File: config.mk
export PLATFORM = ihp-sg13g2
export DESIGN_NAME = multwrap_ctrl
export DESIGN_NICKNAME = d
export VERILOG_FILES = /design/src/rtl/linear_proj_pkg.sv /design/src/rtl/multwrap_ctrl.sv
export SDC_FILE = /design/constraint.sdc
export NUM_CORES = 1
export LEC_CHECK = 0
export ABC_AREA = 1
export ABC_CLOCK_PERIOD_IN_PS = 1650
export BUFFER_PORTS_ARGS = -buffer_cell sg13g2_buf_2
export CORE_AREA = 20 20 83 86
export CTS_CLUSTER_DIAMETER = 120
export CTS_CLUSTER_SIZE = 8
export DETAILED_ROUTE_END_ITERATION = 10
export DIE_AREA = 0 0 103 106
export GPL_ROUTABILITY_DRIVEN = 0
export PLACE_DENSITY = 0.72
export RECOVER_POWER = 100
export SLEW_MARGIN = 20
export SYNTH_ARGS = -nofsm -noshare
export SYNTH_HDL_FRONTEND = slang
export SYNTH_SLANG_ARGS = --single-unit
File: constraint.sdc
create_clock -name clk -period 1.65 [get_ports clk]
set_input_delay 0.33 -clock clk [delete_from_list [all_inputs] [get_ports clk]]
set_output_delay 0.33 -clock clk [all_outputs]
set_load 0.02 [all_outputs]
File: src/rtl/linear_proj_pkg.sv
// Shared types and default sizing for the linear-projection datapath.
// K_STEPS/N_GROUPS defaults fall out of the matrix and core dimensions.
package linear_proj_pkg;

  localparam int INNER_DIMENSION   = 64;
  localparam int B_OUTER_DIMENSION = 96;
  localparam int BLOCK_SIZE        = 16;
  localparam int NUM_CORES_B       = 2;
  localparam int TOTAL_MODULES     = 1;

  // Inner-dimension chunks per accumulation, and output column groups per pass.
  localparam int DEF_K_STEPS  = INNER_DIMENSION / BLOCK_SIZE;
  localparam int DEF_N_GROUPS = B_OUTER_DIMENSION / (BLOCK_SIZE * NUM_CORES_B * TOTAL_MODULES);

  typedef enum logic [2:0] {
    ST_IDLE,
    ST_CLR,
    ST_FETCH,
    ST_WAIT_ACC,
    ST_OUT,
    ST_DONE
  } mwc_state_t;

endpackage

File: src/rtl/multwrap_ctrl.sv
// Pass sequencer for the weight-BRAM / multi-matmul wrapper: clears, streams
// weight + activation reads per group, waits for accumulation, hands off results.
module multwrap_ctrl
  import linear_proj_pkg::*;
#(
  parameter int K_STEPS      = DEF_K_STEPS,
  parameter int N_GROUPS     = DEF_N_GROUPS,
  parameter int ADDR_WIDTH_B = (K_STEPS * N_GROUPS > 1) ? $clog2(K_STEPS * N_GROUPS) : 1,
  parameter int ADDR_WIDTH_A = (K_STEPS > 1) ? $clog2(K_STEPS) : 1,
  parameter int GROUP_WIDTH  = (N_GROUPS > 1) ? $clog2(N_GROUPS) : 1
) (
  input  logic                    clk,
  input  logic                    rst_n,
  input  logic                    start,
  input  logic                    acc_done_wrap,
  input  logic                    out_ready,
  output logic                    w_mat_enb,
  output logic [ADDR_WIDTH_B-1:0] w_mat_addrb,
  output logic                    act_enb,
  output logic [ADDR_WIDTH_A-1:0] act_addr,
  output logic                    en_module,
  output logic                    internal_rst_n,
  output logic                    internal_reset_acc,
  output logic                    out_valid,
  output logic [GROUP_WIDTH-1:0]  group_idx,
  output logic                    busy,
  output logic                    done,
  output logic                    err_early
);

  localparam logic [ADDR_WIDTH_A-1:0] K_LAST    = ADDR_WIDTH_A'(K_STEPS - 1);
  localparam logic [GROUP_WIDTH-1:0]  G_LAST    = GROUP_WIDTH'(N_GROUPS - 1);
  localparam logic [ADDR_WIDTH_B-1:0] K_STEPS_B = ADDR_WIDTH_B'(K_STEPS);

  mwc_state_t              state_q, state_d;
  logic [ADDR_WIDTH_A-1:0] k_q, k_d;
  logic [GROUP_WIDTH-1:0]  group_q, group_d;
  logic                    err_early_q, err_early_d;

  logic                    w_mat_enb_q, w_mat_enb_d;
  logic [ADDR_WIDTH_B-1:0] w_mat_addrb_q, w_mat_addrb_d;
  logic                    act_enb_q, act_enb_d;
  logic [ADDR_WIDTH_A-1:0] act_addr_q, act_addr_d;
  logic                    en_module_q, en_module_d;
  logic                    internal_rst_n_q, internal_rst_n_d;
  logic                    internal_reset_acc_q, internal_reset_acc_d;
  logic                    out_valid_q, out_valid_d;
  logic [GROUP_WIDTH-1:0]  group_idx_q, group_idx_d;
  logic                    busy_q, busy_d;
  logic                    done_q, done_d;

  always_comb begin
    state_d     = state_q;
    k_d         = k_q;
    group_d     = group_q;
    err_early_d = err_early_q;

    if (acc_done_wrap && (state_q != ST_WAIT_ACC)) err_early_d = 1'b1;

    case (state_q)
      ST_IDLE: begin
        if (start) begin
          state_d     = ST_CLR;
          group_d     = '0;
          err_early_d = 1'b0;
        end
      end
      ST_CLR: begin
        k_d     = '0;
        state_d = ST_FETCH;
      end
      ST_FETCH: begin
        if (k_q == K_LAST) state_d = ST_WAIT_ACC;
        else               k_d     = k_q + 1'b1;
      end
      ST_WAIT_ACC: begin
        if (acc_done_wrap) state_d = ST_OUT;
      end
      ST_OUT: begin
        if (out_ready) begin
          if (group_q == G_LAST) begin
            state_d = ST_DONE;
          end else begin
            group_d = group_q + 1'b1;
            state_d = ST_CLR;
          end
        end
      end
      ST_DONE: state_d = ST_IDLE;
      default: state_d = ST_IDLE;
    endcase
  end

  // Outputs are decoded from the next state so they appear in the same cycle as the state they describe.
  always_comb begin
    w_mat_enb_d          = (state_d == ST_FETCH);
    act_enb_d            = (state_d == ST_FETCH);
    w_mat_addrb_d        = w_mat_addrb_q;
    act_addr_d           = act_addr_q;
    if (state_d == ST_FETCH) begin
      w_mat_addrb_d = ADDR_WIDTH_B'(group_d) * K_STEPS_B + ADDR_WIDTH_B'(k_d);
      act_addr_d    = k_d;
    end
    en_module_d          = w_mat_enb_q;
    internal_rst_n_d     = !((state_d == ST_CLR) && (group_d == '0));
    internal_reset_acc_d = (state_d == ST_CLR);
    out_valid_d          = (state_d == ST_OUT);
    group_idx_d          = group_d;
    busy_d               = (state_d != ST_IDLE);
    done_d               = (state_d == ST_DONE);
  end

  always_ff @(posedge clk or negedge rst_n) begin
    if (!rst_n) begin
      state_q              <= ST_IDLE;
      k_q                  <= '0;
      group_q              <= '0;
      err_early_q          <= 1'b0;
      w_mat_enb_q          <= 1'b0;
      w_mat_addrb_q        <= '0;
      act_enb_q            <= 1'b0;
      act_addr_q           <= '0;
      en_module_q          <= 1'b0;
      internal_rst_n_q     <= 1'b0;
      internal_reset_acc_q <= 1'b0;
      out_valid_q          <= 1'b0;
      group_idx_q          <= '0;
      busy_q               <= 1'b0;
      done_q               <= 1'b0;
    end else begin
      state_q              <= state_d;
      k_q                  <= k_d;
      group_q              <= group_d;
      err_early_q          <= err_early_d;
      w_mat_enb_q          <= w_mat_enb_d;
      w_mat_addrb_q        <= w_mat_addrb_d;
      act_enb_q            <= act_enb_d;
      act_addr_q           <= act_addr_d;
      en_module_q          <= en_module_d;
      internal_rst_n_q     <= internal_rst_n_d;
      internal_reset_acc_q <= internal_reset_acc_d;
      out_valid_q          <= out_valid_d;
      group_idx_q          <= group_idx_d;
      busy_q               <= busy_d;
      done_q               <= done_d;
    end
  end

  assign w_mat_enb          = w_mat_enb_q;
  assign w_mat_addrb        = w_mat_addrb_q;
  assign act_enb            = act_enb_q;
  assign act_addr           = act_addr_q;
  assign en_module          = en_module_q;
  assign internal_rst_n     = internal_rst_n_q;
  assign internal_reset_acc = internal_reset_acc_q;
  assign out_valid          = out_valid_q;
  assign group_idx          = group_idx_q;
  assign busy               = busy_q;
  assign done               = done_q;
  assign err_early          = err_early_q;

endmodule

==> results of run 1 <==
per-stage QoR:
step	hold slack, ns	utilization, %	instance area [sq um]
final	0.233	45.6	1720
after global placement	0.216	45.7	1720
after detailed placement	0.222	45.7	1720
after CTS	0.242	47.0	1770
after global routing	0.258	45.6	1720
after floorplan	0.258	-	1580
worst max path at each step:
| stage | from | to | slack [ns] | depth (start not counted) |
|---|---|---|---|---|
| final | state_q[2]$_DFF_PN0_ | w_mat_addrb[1]$_DFFE_PN0P_ | 0.43 | 9 |
| after global routing | state_q[2]$_DFF_PN0_ | w_mat_addrb[1]$_DFFE_PN0P_ | 0.33 | 9 |
| after CTS | state_q[2]$_DFF_PN0_ | w_mat_addrb[2]$_DFFE_PN0P_ | 0.52 | 8 |
| after detailed placement | state_q[2]$_DFF_PN0_ | w_mat_addrb[2]$_DFFE_PN0P_ | 0.52 | 8 |
| after global placement | state_q[2]$_DFF_PN0_ | w_mat_addrb[2]$_DFFE_PN0P_ | 0.56 | 8 |
| after floorplan | start | w_mat_addrb[1]$_DFFE_PN0P_ | 0.79 | 6 |
registers in the layout, indices dropped and copies added (netlist names):
register	cells
act_enb	1
busy	1
done	1
en_module	1
err_early	1
group_idx	2
internal_reset_acc	1
internal_rst_n	1
k_q	2
out_valid	1
state_q	3
w_mat_addrb	4
per-layer routing:
metal	up-vias	routed length [um]	share of wire, %
Metal1	356	-	-
Metal2	295	1390	54
Metal4	0	12	0.46
Metal5	-	0	0
Metal3	2	1190	46
cell families (layout without fill, tap and decap cells):
| logic type | after synthesis | after routing | synth area share [%] |
|---|---|---|---|
| buf+inv | 14 | 40 | 8.62 |
| compound gates | 5 | 5 | 3.33 |
| simple gates | 55 | 55 | 29.1 |
| flops | 19 | 19 | 59.0 |
power by group through the flow:
stage,Clock (W),Combinational [W],Sequential (W)
3_5_place_dp,0,0.000499,0.000894
3_3_place_gp,0,0.000490,0.000891
4_1_cts,0.000160,0.000501,0.000885
5_1_grt,0.000178,0.000506,0.000890
6_report,0.000154,0.000445,0.000878
2_1_floorplan,0,0.000313,0.000935
area by class of cell:
class | count | share of cell area (%)
Sequential cell | 19 | 54.1
Multi-Input combinational cell | 60 | 28.5
Timing Repair Buffer | 24 | 10.4
Inverter | 10 | 4.01
Clock buffer | 5 | 2.64
Clock inverter | 1 | 0.316
worst max-delay path: cells and delay by family, from the launching register on:
family	cells	cell delay, ns
AND/OR/NAND/NOR	6	0.61
buffers and inverters	3	0.27
flip-flops	1	0.24
synthesized netlist by cell type:
cell      number
a21o_1         1
a21oi_1        1
a22oi_1        2
and2_1         1
buf_1          3
buf_16         1
dfrbpq_1      19
inv_1          8
inv_2          1
inv_8          1
nand2_1       24
nand2b_1       4
nand3_1        9
nand4_1        1
nor2_1         8
nor2_2         3
nor2b_1        1
nor2b_2        1
nor3_1         1
nor3_2         1
o21ai_1        1
or2_1          1
==> reports/qor.txt, run 1 <==
Run status - finished clean
Slew headroom - 90.0%
Power per cell area - 859 mW/mm^2
N_taps - 0
Overall global routing resource usage - 3.81%
First-pass GRT wire length - 4290 um
Post-route setup slack - 0.429 ns
Most Crowded Layer GR - Metal2
R2R Path End - w_mat_addrb[1]$_DFFE_PN0P_
Reg2Reg Launch Point - state_q[2]$_DFF_PN0_
Die width - 103 um
CTS tree - built
Longest Clk Path Bufs - 2
Area contributors post-synth - dfrbpq_1 (59%), nand2_1 (11%), nand3_1 (5.2%), nor2_1 (3.7%), buf_16 (2.9%)
Total number of vias - 653
Antenna Diode Count - 0
Most frequent cells in the layout - nand2_1 (24), buf_1 (21), dfrbpq_1 (19), nor2_1 (11)
Synth cell types - 22
DR WL/cell - 21.8 um
Critical Path End Type - register
Combinational power share - 30.1%
Clk pwr share - 10.4%
Pins over their fanout limit - 0
Post-route DRC - 0
Initial core utilization - 41.8%
CP Launch Type - register
Reg2reg path depth - 9
CP arrival - 1.30 ns
Sink Count - 19
Grt Metal2 use - 10.2%
Htree depth - 2
Post-route ant nets - 0
Setup bufs post-CTS - 0
FILL cells - 246
Dominant cell type by area after synthesis - dfrbpq_1
# port buffers - 21
Dpl ws - 0.522 ns
CP max-delay cell - dfrbpq_1
Most common cell after layout, fill and taps aside - nand2_1
Sw Pwr - 0.000434 W
Max stage delay on crit path - 0.24 ns
R2R Setup Slk - 0.43 ns
Leakage - 132 nW
Ratio of cells with drive above 1 in the final layout - 8.40%
Mapped Area - 0.00158 sq mm
Net Sw Frac - 29.4%
Final net count - 125
GRT Metal4 Usage - 0%
Seq pwr share - 59.4%
HP Class - register to register
WS Path Type - register to register
Rows - 16
Worst-path clk slew - 0.06 ns
GR Util Metal3 - 5.73%
Crit-path cells - buf_1 > inv_8 > nand3_1 > inv_2 > nor2_1 > nand3_1 > nor2b_1 > nand2_1 > nand2_1
Syn. warnings - 1
Hold Buf Count CTS - 0
Starting DRT DRC Count - 35
Core footprint - 0.00377 sq mm
Syn avg cell area - 17.0 sq um
Largest net degree at the start of global routing - 9
Initial antenna violation count - 0
Final Hold Violating Endpoints - 0
Total congestion overflow - 0
RSZ-0062 raised after global routing - no
Setup Viol. Count Final - 0
Share of the synthesized area in the top cell type - 59.0%
CTS Root Cell - buf_2
Vias in the first global route - 710
Vias per cell - 5.49
Register area share after synthesis - 59.0%
Multi-input gate area - 490 sq um
HP Start - act_enb$_DFF_PN0_
Final Max Slew Viols - 0
Drt total wl - 2600 um
Area delta synth->final - 8.97%
Maximum vdd drop - 4780 uV
FF/Latch Area - 931 sq um
CP max FO - 6
Post-DP HPWL - 2100 um
Max-cap violations - 0
Worst skew pair latency - 0.19 ns
Internal power - 0.00104 W
Post-route minimum period - 1.22 ns
Fmax - 819 MHz
Setup Total Neg Slack - 0 ns
Placed insts - 113
Post-cts sizing count - 0
Cell count after synthesis - 93
IO Count - 22
Slew @ Worst Pin - 0.251 ns
Syn Nets - 98
Worst Clk Skew - 0.00332 ns
CTS Buf Count - 5
Critical Path RT - 1.73 ns
Final non-filler cell total - 119
Vert. Die Dim - 106 um
Yosys reg bits - 19
Hold depth - 0
Total chip power - 0.00148 W
Die area - 0.0109 sq mm
Final period util - 74.0%
Worst Hold End - en_module$_DFF_PN0_
First-pass DRT Iterations - 3
Note: power is estimated with default switching activity, not from simulation.
==> run 2, diff against run 1 <==
--- a/config.mk
+++ b/config.mk
@@ -5,8 +5,8 @@
 export SDC_FILE = /design/constraint.sdc
 export NUM_CORES = 1
 export LEC_CHECK = 0
-export ABC_AREA = 1
-export ABC_CLOCK_PERIOD_IN_PS = 1650
+export ABC_AREA = 0
+export ABC_CLOCK_PERIOD_IN_PS = 1050
 export BUFFER_PORTS_ARGS = -buffer_cell sg13g2_buf_2
 export CORE_AREA = 20 20 83 86
 export CTS_CLUSTER_DIAMETER = 120
@@ -14,7 +14,7 @@
 export DETAILED_ROUTE_END_ITERATION = 10
 export DIE_AREA = 0 0 103 106
 export GPL_ROUTABILITY_DRIVEN = 0
-export PLACE_DENSITY = 0.72
+export PLACE_DENSITY = 0.78
 export RECOVER_POWER = 100
 export SLEW_MARGIN = 20
 export SYNTH_ARGS = -nofsm -noshare
==> constraint.sdc (replaced) <==
create_clock -name clk -period 1.05 [get_ports clk]
set_input_delay 0.21 -clock clk [delete_from_list [all_inputs] [get_ports clk]]
set_output_delay 0.21 -clock clk [all_outputs]
set_load 0.02 [all_outputs]
==> reports/qor.txt, run 2 <==
Run status - finished clean
CTS Root Cell - buf_2
Leakage - 121 nW
Mapped Area - 0.00171 sq mm
WS Path Type - register to register
Final net count - 142
Initial core utilization - 45.4%
Final period util - 88.1%
Fmax - 1080 MHz
Antenna Diode Count - 0
Post-route DRC - 0
Sink Count - 19
Final Max Slew Viols - 0
Commonest cells post-synth - dfrbpq_1 (19), nor2_1 (9), inv_1 (8), nand3_1 (8), o21ai_1 (8)
Power per cell area - 1440 mW/mm^2
Syn Nets - 110
Post-route minimum period - 0.926 ns
Area delta synth->final - 12.8%
Initial antenna violation count - 0
Reg2Reg Launch Point - state_q[1]$_DFF_PN0_
Slew @ Worst Pin - 0.242 ns
DR WL/cell - 22.9 um
Core footprint - 0.00377 sq mm
CTS Buf Count - 5
Pins over their fanout limit - 0
N_taps - 0
Placed inst area - 0.00192 sq mm
Rows - 16
Setup Total Neg Slack - 0 ns
R2R Setup Slk - 0.12 ns
Dominant cell type by area after synthesis - dfrbpq_1
Vias in the first global route - 847
Min Hold Slack - 0.223 ns
Cell count after synthesis - 105
IO Count - 22
Setup bufs post-CTS - 0
Post-route ant nets - 0
Most frequent cells in the layout - buf_1 (30), dfrbpq_1 (19), nor2_1 (9), inv_1 (9)
Die width - 103 um
CTS tree - built
Reg2reg path depth - 5
Hold Buf Count CTS - 0
Most common cell in the netlist - dfrbpq_1
Syn. warnings - 1
Synth cell types - 23
Total chip power - 0.00279 W
CP arrival - 1.00 ns
Most common cell after layout, fill and taps aside - buf_1
Critical Path End Type - register
Syn avg cell area - 16.3 sq um
Max reg flops - 4
HP Start - act_enb$_DFF_PN0_
Worst Hold End - en_module$_DFF_PN0_
Max-cap violations - 0
Worst skew pair latency - 0.19 ns
Design Area, Final - 0.00193 sq mm
RSZ-0062 raised after global routing - no
Post-cts sizing count - 0
Vert. Die Dim - 106 um
Overall global routing resource usage - 4.25%
Worst-path clk slew - 0.06 ns
Maximum vdd drop - 7510 uV
CP Launch Type - register
CP max FO - 7
Vias per cell - 6.17
Drt total wl - 3120 um
Ratio of cells with drive above 1 in the final layout - 7.35%
# port buffers - 21
Yosys reg bits - 19
First-pass GRT wire length - 5010 um
R2R Path End - group_idx[1]$_DFF_PN0_
Htree depth - 2
Largest net degree at the start of global routing - 9
Final non-filler cell total - 136
Slew headroom - 90.3%
Hold depth - 0
Starting DRT DRC Count - 96
Die area - 0.0109 sq mm
Total congestion overflow - 0
Area contributors post-synth - dfrbpq_1 (54%), nand3_1 (4.2%), o21ai_1 (4.2%), nor2_1 (3.8%), a22oi_1 (3.8%)
Setup Viol. Count Final - 0
Placed insts - 130
Register area share after synthesis - 54.4%
First-pass DRT Iterations - 4
Share of the synthesized area in the top cell type - 54.4%
Total number of vias - 839
Critical Path RT - 1.12 ns
Synth Flop Type - dfrbpq_1
HP Class - register to register
Longest Clk Path Bufs - 2
Worst Clk Skew - 0.0113 ns
Final Hold Violating Endpoints - 0
Post-DP HPWL - 2360 um
==> run 2: cell types whose count changed in the layout (fill, tap and decap cells not counted), moves of 2 or more <==
cell / previous run / this run
nand2_1: 24 / 5
buf_1: 21 / 30
o21ai_1: 1 / 8
a21oi_1: 1 / 6
a22oi_1: 2 / 6
nor2b_1: 2 / 6
nor3_1: 2 / 5
and2_1: 1 / 3
mux2_1: 0 / 2
nor2_1: 11 / 9
nor4_1: 0 / 2
==> run 2: where the power goes <==
part | switching [W] | total (W) | internal (W)
Sequential | 0.000183 | 0.00157 | 0.00138
Combinational | 0.000605 | 0.000975 | 0.000369
Clock | 0.000149 | 0.000247 | 0.0000975
Total | 0.000938 | 0.00279 | 0.00185
==> run 2: final cells by class <==
class,count,area [sq um]
clock buffers,5,45.4
clock inverters,1,5.44
fillers,236,1840
inverters,8,43.5
multi-input cells,70,662
flip-flops and latches,19,931
repair buffers,33,245
==> run 2: worst max-delay path by stage <==
stage	start	cells past startpoint	slack, ns	end
finish	state_q[1]$_DFF_PN0_	5	0.12	group_idx[1]$_DFF_PN0_
global route	state_q[1]$_DFF_PN0_	4	0.02	done$_DFF_PN0_
CTS	state_q[1]$_DFF_PN0_	4	0.13	out_valid$_DFF_PN0_
detailed placement	state_q[1]$_DFF_PN0_	5	0.15	group_idx[1]$_DFF_PN0_
global placement	state_q[1]$_DFF_PN0_	5	0.17	group_idx[1]$_DFF_PN0_
floorplan	state_q[1]$_DFF_PN0_	5	0.24	done$_DFF_PN0_
==> run 2: stage by stage <==
step	setup slack (ns)	utilization, %
4_1_cts	0.130	52.1
5_1_grt	0.0206	51.2
3_5_place_dp	0.148	50.8
2_1_floorplan	0.237	-
6_report	0.124	51.2
3_3_place_gp	0.166	50.8
==> run 2: critical path, cell delays in order (launching register included) <==
cell and delay, ns:
dfrbpq_1 0.25, buf_1 0.15, nor3_1 0.18, mux2_1 0.15, a22oi_1 0.06, inv_1 0.04
==> run 2: routing by layer <==
metal / GRT usage [%] / up-vias / wire length [um] / share of wire, %
Metal1: - / 436 / - / -
Metal2: 10.9 / 390 / 1600 / 51
Metal3: 6.71 / 13 / 1460 / 47
Metal4: 0 / 0 / 54 / 1.7
Metal5: 0 / - / 0 / 0
==> run 2: kinds of logic (layout without fill, tap and decap cells) <==
kind of cell	after synthesis	count (layout)	share of synthesized area (%)
simple gates	47	47	24.6
compound gates	21	21	12.0
flops	19	19	54.4
buf+inv	16	47	6.99
mux	2	2	2.12
==> run 3, diff against run 2 <==
--- a/config.mk
+++ b/config.mk
@@ -14,6 +14,7 @@
 export DETAILED_ROUTE_END_ITERATION = 10
 export DIE_AREA = 0 0 103 106
 export GPL_ROUTABILITY_DRIVEN = 0
+export GPL_TIMING_DRIVEN = 0
 export PLACE_DENSITY = 0.78
 export RECOVER_POWER = 100
 export SLEW_MARGIN = 20
==> reports/qor.txt, run 3 (same netlist as run 2, synthesis figures left out) <==
Final Max Slew Viols - 0
Rows - 16
Power per cell area - 1440 mW/mm^2
Ratio of cells with drive above 1 in the final layout - 11.4%
Crit path from - state_q[1]$_DFF_PN0_
Slew headroom - 90.9%
Clk pwr share - 8.6%
RSZ-0062 raised after global routing - no
Largest net degree at the start of global routing - 9
Hold Buf Count CTS - 0
Sw Pwr - 0.000948 W
CTS tree - built
Longest Clk Path Bufs - 2
Final non-filler cell total - 140
CP max FO - 8
Die area - 0.0109 sq mm
Worst skew pair latency - 0.19 ns
Vert. Die Dim - 106 um
Critical Path End Type - register
Vias per cell - 6.11
CTS Buf Count - 5
Run status - finished clean
DR WL/cell - 22.5 um
Htree depth - 2
CP arrival - 1.01 ns
CP Launch Type - register
CTS Root Cell - buf_2
Critical Path RT - 1.11 ns
Min Hold Slack - 0.223 ns
HP Class - register to register
Core footprint - 0.00377 sq mm
Area delta synth->final - 16.0%
Most common cell after layout, fill and taps aside - buf_1
R2R Setup Slk - 0.1 ns
N_taps - 0
Total number of vias - 855
Leakage - 117 nW
Worst Clk Skew - 0.00838 ns
IO Count - 22
Max reg flops - 4
Slew @ Worst Pin - 0.229 ns
Drt total wl - 3140 um
Total congestion overflow - 0
Final net count - 146
Final Hold Violating Endpoints - 0
Net Sw Frac - 33.2%
Sink Count - 19
WS Path Type - register to register
Most frequent cells in the layout - buf_1 (29), dfrbpq_1 (18), buf_2 (12), nor2_1 (9), inv_1 (9)
Setup Viol. Count Final - 0
Post-route minimum period - 0.954 ns
# port buffers - 21
Utilization after layout - 52.6%
Antenna Diode Count - 0
HP Start - act_enb$_DFF_PN0_
Post-route ant nets - 0
First-pass DRT Iterations - 4
Vias in the first global route - 809
Initial core utilization - 45.4%
Worst-path clk slew - 0.05 ns
Max-cap violations - 0
Combinational power share - 37.6%
Overall global routing resource usage - 4.25%
Placed insts - 134
Seq pwr share - 53.8%
Final period util - 90.8%
Post-route DRC - 0
Initial antenna violation count - 0
First-pass GRT wire length - 4980 um
Fmax - 1050 MHz
Setup bufs post-CTS - 0
Internal power - 0.00191 W
Pins over their fanout limit - 0
Maximum vdd drop - 17900 uV
Reg2Reg Launch Point - state_q[1]$_DFF_PN0_
Die width - 103 um
Post-DP HPWL - 2460 um
Setup Total Neg Slack - 0 ns
Starting DRT DRC Count - 60
[run 3: changes by cell type in the layout (fill, tap and decap cells not counted)]
cell / delta
dfrbpq_1: -1
buf_8: +1
buf_2: +4
buf_1: -1
dfrbpq_2: +1
[run 3: worst max-delay path, cell delays in order, from the launching register on]
cell and delay, ns:
dfrbpq_1 0.19, buf_8 0.08, nor2_2 0.06, buf_2 0.13, nand2_2 0.06, o21ai_1 0.16
nor2b_1 0.13
[run 3: final cells by class]
class                           instances  area (sq um)
Fill cell                             237          1790
Sequential cell                        19           933
Multi-Input combinational cell         70           662
Timing Repair Buffer                   29           223
Buffer                                  8          74.4
Clock buffer                            5          45.4
Inverter                                8          43.5
Clock inverter                          1          5.44
[run 3: layer usage]
metal | global-route usage [%] | vias to the layer above | routed length [um]
Metal1 | - | 443 | -
Metal2 | 10.9 | 379 | 1570
Metal3 | 6.75 | 33 | 1450
Metal4 | 0 | 0 | 125
Metal5 | 0 | - | 0
[run 3: path summary, 6_finish.rpt]
check,endpoint,cells after the start
worst max register to register,done$_DFF_PN0_,6
worst min-delay path,en_module$_DFF_PN0_,0
worst max-delay path,done$_DFF_PN0_,6
min in group asynchronous,group_idx[0]$_DFF_PN0_,2
worst min register to register,en_module$_DFF_PN0_,0
max in group asynchronous,done$_DFF_PN0_,3
[run 3: power by group through the flow]
stage	logic [W]	clock network (W)	registers, W
detailed placement	0.00111	0	0.00155
global route	0.00120	0.000282	0.00156
CTS	0.00112	0.000254	0.00154
finish	0.00108	0.000245	0.00154
global placement	0.00106	0	0.00154
floorplan	0.000617	0	0.00164
[run 3: stage by stage]
stage	area, sq um	setup WS (ns)	power (W)
after global routing	1990	0.0128	0.00304
after floorplan	1710	0.237	0.00226
final	1990	0.0962	0.00286
after global placement	1900	0.138	0.00260
after detailed placement	1960	0.0437	0.00267
after CTS	2010	0.0193	0.00292
[run 3: timing repair]
action	CTS	global route
endpoints found under the hold margin	0	0
endpoints found under the setup margin	0	8
resized for setup	0	5
